`config.mk`:
```
export PLATFORM = ihp-sg13g2
export DESIGN_NAME = cpu_run_ctrl
export DESIGN_NICKNAME = d
export VERILOG_FILES = /design/src/rtl/cpu_run_ctrl.sv
export SDC_FILE = /design/constraint.sdc
export NUM_CORES = 1
export LEC_CHECK = 0
export BUFFER_PORTS_ARGS = -buffer_cell sg13g2_buf_2
export CORE_MARGIN = 20
export CORE_UTILIZATION = 55
export DETAILED_ROUTE_END_ITERATION = 10
export PLACE_DENSITY = 0.8
export SLEW_MARGIN = 20
export SYNTH_ARGS = -nofsm -noshare
export SYNTH_HDL_FRONTEND = slang
export SYNTH_SLANG_ARGS = --single-unit
```
`constraint.sdc`:
```
create_clock -name clk -period 3.2 [get_ports clk]
set_clock_uncertainty 0.05 [all_clocks]
set_input_delay 0.48 -clock clk [delete_from_list [all_inputs] [get_ports clk]]
set_output_delay 0.48 -clock clk [all_outputs]
set_load 0.05 [all_outputs]
```
`src/rtl/cpu_run_ctrl.sv`:
```
// cpu_run_ctrl: run/debug sequencer for the pipelined 16-bit CPU.
// Owns CPU enable and local reset; handles start, pause/step, breakpoint, HALT drain, budget timeout.
module cpu_run_ctrl #(
    parameter logic [3:0] HALT_OP      = 4'hF,
    parameter int         CLR_CYCLES   = 2,
    parameter int         DRAIN_CYCLES = 3,
    parameter int         PC_W         = 8
) (
    input  logic            clk,
    input  logic            reset,
    input  logic            start,
    input  logic            pause_req,
    input  logic            step,
    input  logic [3:0]      opcode_d,
    input  logic            opcode_vld,
    input  logic [PC_W-1:0] pc_d,
    input  logic            bp_en,
    input  logic [PC_W-1:0] bp_addr,
    input  logic [15:0]     max_cycles,
    output logic            cpu_enable,
    output logic            cpu_rst,
    output logic            running,
    output logic            paused,
    output logic            done,
    output logic            timeout,
    output logic [PC_W-1:0] halt_pc,
    output logic [15:0]     cycle_count
);

    typedef enum logic [2:0] {
        S_IDLE,
        S_CLEAR,
        S_RUN,
        S_PAUSE,
        S_DRAIN,
        S_DONE
    } state_e;

    state_e          state_q, state_d;
    logic [3:0]      clr_cnt_q, clr_cnt_d;
    logic [3:0]      drn_cnt_q, drn_cnt_d;
    logic            step_q, step_d;
    logic            step_prev_q;
    logic            resume_q, resume_d;
    logic            timeout_q, timeout_d;
    logic [PC_W-1:0] halt_pc_q, halt_pc_d;
    logic [15:0]     cycle_q, cycle_d;

    logic is_halt;
    logic bp_hit;
    logic budget_hit;
    logic step_rise;
    logic clear_res;

    assign is_halt    = opcode_vld && (opcode_d == HALT_OP);
    assign bp_hit     = bp_en && (pc_d == bp_addr) && !resume_q;
    assign budget_hit = (max_cycles != 16'd0) &&
                        (({1'b0, cycle_q} + 17'd1) == {1'b0, max_cycles});
    assign step_rise  = step && !step_prev_q;

    assign cpu_enable  = (state_q == S_RUN) || (state_q == S_DRAIN) ||
                         ((state_q == S_PAUSE) && step_q);
    assign cpu_rst     = reset || (state_q == S_CLEAR);
    assign running     = (state_q == S_RUN) || (state_q == S_DRAIN);
    assign paused      = (state_q == S_PAUSE);
    assign done        = (state_q == S_DONE);
    assign timeout     = timeout_q;
    assign halt_pc     = halt_pc_q;
    assign cycle_count = cycle_q;

    // Next-state sequencing, result latching and enabled-cycle counting.
    always_comb begin
        state_d   = state_q;
        clr_cnt_d = clr_cnt_q;
        drn_cnt_d = drn_cnt_q;
        step_d    = 1'b0;
        resume_d  = 1'b0;
        timeout_d = timeout_q;
        halt_pc_d = halt_pc_q;
        cycle_d   = cycle_q;
        clear_res = 1'b0;

        unique case (state_q)
            S_IDLE, S_DONE: begin
                if (start) begin
                    state_d   = S_CLEAR;
                    clr_cnt_d = 4'd0;
                    clear_res = 1'b1;
                end
            end
            S_CLEAR: begin
                if (clr_cnt_q == 4'(CLR_CYCLES - 1)) begin
                    state_d = S_RUN;
                end else begin
                    clr_cnt_d = clr_cnt_q + 4'd1;
                end
            end
            S_RUN: begin
                if (is_halt) begin
                    state_d   = S_DRAIN;
                    halt_pc_d = pc_d;
                    drn_cnt_d = 4'd0;
                end else if (bp_hit) begin
                    state_d   = S_PAUSE;
                    halt_pc_d = pc_d;
                end else if (pause_req) begin
                    state_d = S_PAUSE;
                end else if (budget_hit) begin
                    state_d   = S_DONE;
                    timeout_d = 1'b1;
                end
            end
            S_PAUSE: begin
                if (step_q && is_halt) begin
                    state_d   = S_DRAIN;
                    halt_pc_d = pc_d;
                    drn_cnt_d = 4'd0;
                end else if (start) begin
                    state_d  = S_RUN;
                    resume_d = 1'b1;
                end else if (step_rise && !step_q) begin
                    step_d = 1'b1;
                end
            end
            S_DRAIN: begin
                if (drn_cnt_q == 4'(DRAIN_CYCLES - 1)) begin
                    state_d = S_DONE;
                end else begin
                    drn_cnt_d = drn_cnt_q + 4'd1;
                end
            end
            default: state_d = S_IDLE;
        endcase

        if (clear_res) begin
            cycle_d   = 16'd0;
            timeout_d = 1'b0;
            halt_pc_d = '0;
        end else if (cpu_enable && (cycle_q != 16'hFFFF)) begin
            cycle_d = cycle_q + 16'd1;
        end
    end

    // State and result registers; reset aborts any run at once.
    always_ff @(posedge clk) begin
        if (reset) begin
            state_q     <= S_IDLE;
            clr_cnt_q   <= 4'd0;
            drn_cnt_q   <= 4'd0;
            step_q      <= 1'b0;
            step_prev_q <= 1'b0;
            resume_q    <= 1'b0;
            timeout_q   <= 1'b0;
            halt_pc_q   <= '0;
            cycle_q     <= 16'd0;
        end else begin
            state_q     <= state_d;
            clr_cnt_q   <= clr_cnt_d;
            drn_cnt_q   <= drn_cnt_d;
            step_q      <= step_d;
            step_prev_q <= step;
            resume_q    <= resume_d;
            timeout_q   <= timeout_d;
            halt_pc_q   <= halt_pc_d;
            cycle_q     <= cycle_d;
        end
    end

endmodule

```
==> results of run 1 <==
[per-layer routing]
layer,share of wire [%],vias up,GRT usage (%)
Metal5,0,-,0
Metal4,2.3,0,0
Metal3,42,45,11.61
Metal2,55,1041,20.37
Metal1,-,1353,-
[logic make-up after synthesis]
logic type	after synthesis
XOR/XNOR	34
AND/OR/NAND/NOR	179
multiplexers	2
flip-flops	39
buffers and inverters	29
other	1
AO/OA/AOI/OAI	44
[report_power, final]
part           switching (mW)  total (mW)  internal [mW]
registers             0.00972       0.685          0.676
logic                   0.111       0.174         0.0635
clock network           0.111       0.215          0.104
total                   0.231        1.07          0.843
[through the flow]
step,worst slack [ns],instance area (um^2)
after CTS,1.363,5764
final,1.342,5764
after detailed placement,1.362,5628
after floorplan,1.469,4986
after global routing,1.140,5764
after global placement,1.408,5628
[flip-flops by register name (all words and copies together), names as in the netlist, 3 cells and up]
name	count
cycle_count	16
halt_pc	8
clr_cnt_q	4
drn_cnt_q	4
state_q	3
[placed cells by master, fill, tap and decap left out]
master,netlist,routed
a21o_1,5,5
a21oi_1,12,12
a221oi_1,4,4
a22oi_1,1,1
and2_1,12,12
and2_2,1,1
and3_1,2,2
and3_2,1,1
and4_1,6,6
buf_1,9,12
buf_2,2,72
buf_4,1,9
dfrbpq_1,39,39
inv_1,17,18
mux2_1,2,2
nand2_1,28,28
nand2b_1,10,10
nand3_1,29,29
nand3b_1,3,3
nand4_1,8,8
nor2_1,39,39
nor2b_1,13,13
nor3_1,9,9
nor3_2,1,1
nor4_1,10,10
nor4_2,2,2
o21ai_1,22,22
or2_1,3,3
or3_1,2,2
tiehi,1,39
xnor2_1,17,17
xor2_1,17,17
[cell type report]
class                           instances  area, um^2
Multi-Input combinational cell        259        2602
Sequential cell                        39        1911
Tie cell                               39       283.0
Timing Repair Buffer                   84       740.3
Fill cell                             426        2248
Inverter                               17       92.53
Clock buffer                            9       130.6
Clock inverter                          1       5.443
[critical path: stages, from the launching register on]
cell and delay [ns]:
dfrbpq_1 0.27, nand3_1 0.26, nor4_2 0.38, and2_1 0.19
o21ai_1 0.07, a221oi_1 0.22, a21oi_1 0.13, nor4_2 0.15
[worst min-delay path by stage]
| stage | startpoint | end | slack (ns) | depth (start not counted) |
|---|---|---|---|---|
| after floorplan | step_prev_q | step_q | 0.24 | 2 |
| after global placement | halt_pc[4] | halt_pc[4] | 0.22 | 2 |
| after detailed placement | halt_pc[6] | halt_pc[6] | 0.23 | 2 |
| after CTS | halt_pc[6] | halt_pc[6] | 0.25 | 2 |
| after global routing | halt_pc[4] | halt_pc[4] | 0.26 | 2 |
| final | halt_pc[6] | halt_pc[6] | 0.24 | 2 |
==> results_dict.tcl, run 1 <==
set metrics [dict create \
    cts_resized 0 \
    cts.clk_slew.worst_paths_ns 0.04 \
    drv_slew 0 \
    ios 73 \
    max_clock_freq_ghz 0.5382 \
    r2r_slack_ns 1.34 \
    drt-pass1-iter-count 4 \
    rsz0062_at_grt "false" \
    leakage_nw 159.2 \
    cts-root-buf "buf_4" \
    fp.dieW_um 132.5 \
    drive_above_1_share_pct 19.20 \
    avgSynthCellArea_um2 14.36 \
    synthCells 328 \
    drv_fanout 0 \
    antenna_left 0 \
    grt_antenna_before_repair 0 \
    start_util_pct 58.79 \
    cts_tree "done" \
    tap_cells 0 \
    grt_max_degree 9 \
    min_path_type "flip-flop to flip-flop" \
    synth_cell_types 32 \
    fin_tns_setup_ns 0 \
    synth_comb_area_leader "simple AND/OR/NAND/NOR gates" \
    portBuffers 72 \
    viasPerCell 5.444 \
    path_class "flip-flop to flip-flop" \
    grt_pass1_vias 2598 \
    crit_end "state_q[0]" \
    tightest_slew_ns 0.3569 \
    synth_compound_area_share_pct 9.360 \
    clk_latency_ns 0.22 \
    diodes 0 \
    setup_viol 0 \
    post-place-cells 438 \
    yosys.area.top_type "dfrbpq_1" \
    grt_use_total_pct 7.715 \
    drc 0 \
    crit_required_ns 3.23 \
    synth-simple-area-share_pct 34.63 \
    synth_flop_cell "dfrbpq_1" \
    maxCapViolations 0 \
    start_kind "flip-flop" \
    area_growth_pct 22.38 \
    cts_sinks 39 \
    ys_warn_count 1 \
    status "complete, no violations" \
    muxShareOfSynthArea_pct 0.7704 \
    period_minus_slack_ns 1.858 \
    reg2reg_to "state_q[0]" \
    cts_hold_repair.buffers 0 \
    die_y_um 132.5 \
    rows 23 \
    synth_top_area_share_pct 40.56 \
    fin_nets 492 \
    synthXorXnorAreaFrac_pct 10.48 \
    grt.overflow.total 0 \
    wl_metal2_um 5309 \
    hold_viol 0 \
    cp-end-kind "flip-flop" \
    cp-startpoint "cycle_count[5]" \
    wl_metal4_um 221 \
    rr_startpoint "cycle_count[5]" \
    grt_first_pass_wirelength_um 15620 \
    power_density_mw_per_mm2 186.4 \
    core-area_mm2 0.008012 \
    vias 2439 \
    syn-cell-area_mm2 0.004710 \
    route.metal3.wl_um 4085 \
    htreeDepth 3 \
    place.detailed.hpwl_um 7834 \
    post-route-period-util_pct 58.07 \
    synth_commonest_cells "39 x dfrbpq_1, 39 x nor2_1, 29 x nand3_1" \
    drt_iter0_markers 127 \
    p_total_mw 1.074 \
    final_util_pct 71.94 \
    path_max_fanout 8 \
    wl_per_cell_um 21.46 \
    final_cells 448 \
    ff2ff_path_depth 7 \
    gp_congestion 0.5335 \
    seq_area_frac_synth_pct 40.56 \
    wl_um 9616 \
    timing.hold.ws_ns 0.2408 \
    postCtsSetupRepairBufs 0 \
    synth.area.top_cells "dfrbpq_1 41%, nor2_1 6.0%, nand3_1 5.6%, xnor2_1 5.2%, xor2_1 5.2%" \
    clockBufferDepth 2 \
    slew-limit-headroom_pct 85.77 \
    synth_seq_cells 39 \
    dieArea_mm2 0.01757 \
    crit_arrival_ns 1.89 \
    cts-buffers-inserted 9 \
    irDropWorstVdd_v 0.002571 \
]
Note: power is estimated with default switching activity, not from simulation.
==> inputs of run 2 (changes only) <==
- CORE_UTILIZATION: 55 -> 49
- PLACE_DENSITY: 0.8 -> 0.76
- clock period: 3.2 -> 1.7 ns (I/O delays scaled with it)
==> results_dict.tcl, run 2 (synthesis gave the netlist of run 1 again) <==
set metrics [dict create \
    drive_above_1_share_pct 21.34 \
    hp-start "reset" \
    wl_metal2_um 5372 \
    crit_slowest_cell "dfrbpq_2" \
    wl_metal4_um 205 \
    antenna_left 0 \
    fp.dieW_um 138.0 \
    cts_sinks 39 \
    path_class "flip-flop to flip-flop" \
    grt_use_total_pct 6.870 \
    crit_cells 8 \
    status "complete, no violations" \
    critPathMaxStageDelay_ns 0.24 \
    grt_first_pass_wirelength_um 15110 \
    crit_chain "nand3_1, buf_1, nor3_2, a21o_1, nand3_1, nor4_2, a21oi_1, nor4_2" \
    fin_nets 502 \
    path_max_fanout 8 \
    ios 73 \
    largest_register_ffs 16 \
    min_path_type "input pin to flip-flop" \
    drt_iter0_markers 116 \
    htreeDepth 3 \
    cts-buffers-inserted 9 \
    post-route-period-util_pct 95.42 \
    core-area_mm2 0.009208 \
    cp-end-kind "flip-flop" \
    wl_um 9522 \
    post-route-cell-area_mm2 0.005919 \
    crit_arrival_ns 1.66 \
    drv_slew 0 \
    drv_fanout 0 \
    period_minus_slack_ns 1.622 \
    rsz0062_at_grt "true" \
    grt_antenna_before_repair 0 \
    viasPerCell 5.416 \
    dieArea_mm2 0.01906 \
    min_path_cells 2 \
    slew-limit-headroom_pct 90.77 \
    hold_viol 0 \
    grt_pass1_vias 2524 \
    crit_required_ns 1.74 \
    cts_tree "done" \
    portBuffers 72 \
    vias 2513 \
    start_kind "flip-flop" \
    reg2reg_to "state_q[0]" \
    grt.overflow.total 0 \
    leakage_nw 223.9 \
    critPathBufInv 1 \
    die_y_um 138.0 \
    final_cell_mix "73 x buf_2, 39 x nor2_1, 39 x tiehi, 31 x dfrbpq_1, 29 x nand3_1" \
    place.detailed.hpwl_um 7727 \
    gp_congestion 0.5347 \
    grt_max_degree 9 \
    post-place-cells 443 \
    place_area_mm2 0.005675 \
    setup_viol 0 \
    tightest_slew_ns 0.2315 \
    hold_end "step_prev_q" \
    power_density_mw_per_mm2 351.6 \
    drc 0 \
    rows 25 \
    irDropWorstVdd_v 0.003314 \
    final_common_cell "buf_2" \
    drt-pass1-iter-count 4 \
    tap_cells 0 \
    max_clock_freq_ghz 0.6165 \
    clockBufferDepth 2 \
    rr_startpoint "cycle_count[5]" \
    cpLargestDelayFamily "simple AND/OR/NAND/NOR gates" \
    maxCapViolations 0 \
    cts.clk_slew.worst_paths_ns 0.04 \
    cts-root-buf "buf_4" \
    r2r_slack_ns 0.08 \
    ff2ff_path_depth 8 \
    clk_latency_ns 0.23 \
    route.metal3.wl_um 3944 \
    diodes 0 \
    start_util_pct 51.15 \
    timing.hold.ws_ns 0.1299 \
    final_cells 464 \
    area_growth_pct 25.65 \
    wl_per_cell_um 20.52 \
]
[run 2: cell type report]
cell class              instances  area, um^2
multi-input cells             259        2616
repair buffers                 94       821.9
fillers                       527        3290
inverters                      17       92.53
tie cells                      39       283.0
clock buffers                  15       174.2
flip-flops and latches         39        1925
clock inverters                 1       5.443
[run 2: what timing repair did]
item / 4_1_cts / 5_1_grt
setup buffers: 2 / 3
gates resized for setup: 1 / 8
hold buffers: 0 / 0
pin swaps: 1 / 4
endpoints found under the setup margin: 3 / 8
hold endpoints to repair: 0 / 0
[run 2: worst max-delay path by stage]
stage                            end           start  slack, ns
final                     state_q[0]  cycle_count[5]       0.08
after global routing      state_q[0]  cycle_count[5]      -0.03
after CTS                 state_q[0]  cycle_count[2]       0.04
after detailed placement  state_q[0]  cycle_count[2]      -0.04
after global placement    state_q[0]  cycle_count[7]       0.04
after floorplan           state_q[0]  cycle_count[7]      0.007
[run 2: metrics by stage]
stage | total power, mW | TNS [ns] | util, % | setup WS [ns]
after global routing | 2.164 | -0.03829 | 64.28 | -0.03346
after floorplan | 1.531 | 0 | - | 0.007159
after detailed placement | 1.636 | -0.03904 | 61.64 | -0.03904
final | 2.081 | 0 | 64.28 | 0.07790
after global placement | 1.628 | 0 | 61.64 | 0.03616
after CTS | 2.095 | 0 | 63.88 | 0.04112
[run 2: power by group]
group	switching, mW	internal, mW
clock network	0.220	0.235
logic	0.210	0.125
registers	0.0188	1.27
[run 2: worst reg2reg max path: stages, from the launching register on]
cell	delay (ns)
dfrbpq_2	0.24
nand3_1	0.15
buf_1	0.13
nor3_2	0.19
a21o_1	0.16
nand3_1	0.11
nor4_2	0.18
a21oi_1	0.13
nor4_2	0.15
[run 2: per-layer routing]
layer   global-route usage, %  vias to the layer above  part of all wire, %
Metal1                      -                     1386                    -
Metal3                  10.14                       38                   41
Metal4                      0                        0                  2.2
Metal5                      0                        -                    0
Metal2                  18.36                     1089                   56
==> inputs of run 3 (changes only) <==
- CORE_MARGIN: 20 -> default
==> results_dict.tcl, run 3 (synthesis gave the netlist of run 1 again) <==
set metrics [dict create \
    vias 2518 \
    irDropWorstVdd_v 0.002683 \
    max_clock_freq_ghz 0.6300 \
    grt_first_pass_wirelength_um 15130 \
    min_path_type "input pin to flip-flop" \
    drv_slew 0 \
    period_minus_slack_ns 1.587 \
    drive_above_1_share_pct 21.28 \
    tightest_slew_ns 0.3354 \
    drc 0 \
    gp_congestion 0.5138 \
    clockBufferDepth 2 \
    maxCapViolations 0 \
    p_total_mw 2.088 \
    viasPerCell 5.357 \
    hp-start "step" \
    ff2ff_path_depth 9 \
    crit_arrival_ns 1.63 \
    power_density_mw_per_mm2 350.1 \
    fin_ws_ns 0.1128 \
    portBuffers 72 \
    cp-end-kind "flip-flop" \
    path_max_fanout 6 \
    cts-root-buf "buf_4" \
    hold_end "step_prev_q" \
    slew-limit-headroom_pct 86.63 \
    largest_register_ffs 16 \
    clk_latency_ns 0.23 \
    post-route-period-util_pct 93.37 \
    final_common_cell "buf_2" \
    start_util_pct 51.15 \
    dieArea_mm2 0.01770 \
    reg2reg_to "state_q[0]" \
    r2r_slack_ns 0.11 \
    drt-pass1-iter-count 4 \
    grt_use_total_pct 7.457 \
    preCtsSetupSlack_ns -0.01510 \
    leakage_nw 227.5 \
    start_kind "flip-flop" \
    grt.overflow.total 0 \
    core-area_mm2 0.009208 \
    grt_antenna_before_repair 0 \
    final_cell_mix "73 x buf_2, 39 x nor2_1, 39 x tiehi, 32 x buf_1, 30 x dfrbpq_1" \
    cts.clk_slew.worst_paths_ns 0.05 \
    wl_um 9624 \
    antenna_left 0 \
    wl_per_cell_um 20.48 \
    area_growth_pct 26.62 \
    min_path_cells 2 \
    grt_max_degree 9 \
    fin_nets 508 \
    drv_fanout 0 \
    rr_startpoint "cycle_count[5]" \
    crit_required_ns 1.74 \
    cts_sinks 39 \
    setup_viol 0 \
    grt_pass1_vias 2588 \
    htreeDepth 3 \
    cts_tree "done" \
    status "complete, no violations" \
    hold_viol 0 \
    die_y_um 133.0 \
    tap_cells 0 \
    fp.dieW_um 133.0 \
    drt_iter0_markers 128 \
    cts-buffers-inserted 9 \
    place.detailed.hpwl_um 7739 \
    path_class "flip-flop to flip-flop" \
    rows 25 \
    ios 73 \
    diodes 0 \
]
run 3: cell types whose count changed in the layout (fill, tap and decap cells not counted):
cell / change
buf_1: +6
dfrbpq_1: -1
dfrbpq_2: +1
run 3: cell type report:
class	instances	area, um^2
clock inverter	1	5.443
inverter	17	92.53
sequential	39	1927
clock buffer	15	174.2
multi-input combinational	259	2616
tie	39	283.0
fill	491	3244
timing repair buffer	100	865.5
run 3: worst max path at each step:
stage                   start         end  slack, ns
5_1_grt        cycle_count[5]  state_q[0]     -0.008
4_1_cts        cycle_count[4]  state_q[0]       0.05
3_5_place_dp   cycle_count[2]  state_q[0]      -0.02
3_3_place_gp   cycle_count[2]  state_q[0]       0.04
2_1_floorplan  cycle_count[7]  state_q[0]      0.007
6_report       cycle_count[5]  state_q[0]       0.11
run 3: critical path: stages (launching register included):
cell and delay [ns]:
dfrbpq_2 0.22, nand3_1 0.12, buf_1 0.11, nor4_2 0.15, buf_2 0.14, and2_2 0.13
o21ai_1 0.06, a221oi_1 0.21, a21oi_1 0.13, nor4_2 0.14
run 3: what timing repair did:
item	in CTS	in global routing
endpoints found under the setup margin	3	9
hold buffers	0	0
setup buffers	2	7
resized for setup	1	9
pin swaps	1	6
run 3: through the flow:
stage               util, %  instances   TNS [ns]  hold slack [ns]  area, um^2
floorplan                 -        366          0           0.2439        4990
global placement      61.79        445          0           0.2253        5690
detailed placement    61.79        445   -0.01510           0.2324        5690
CTS                   64.04        463          0           0.1322        5897
global route          64.77        470  -0.007622           0.1200        5964
finish                64.77        470          0           0.1432        5964
run 3: power breakdown:
group | total (mW) | switching, mW | internal, mW
Combinational | 0.337 | 0.209 | 0.128
Clock | 0.460 | 0.224 | 0.236
Sequential | 1.29 | 0.0192 | 1.27
run 3: metal layers:
| layer | up-vias | GRT usage, % | wire, um |
|---|---|---|---|
| Metal1 | 1390 | - | - |
| Metal2 | 1086 | 20.07 | 5560 |
| Metal3 | 42 | 10.90 | 3864 |
| Metal4 | 0 | 0 | 200 |
| Metal5 | - | 0 | 0 |
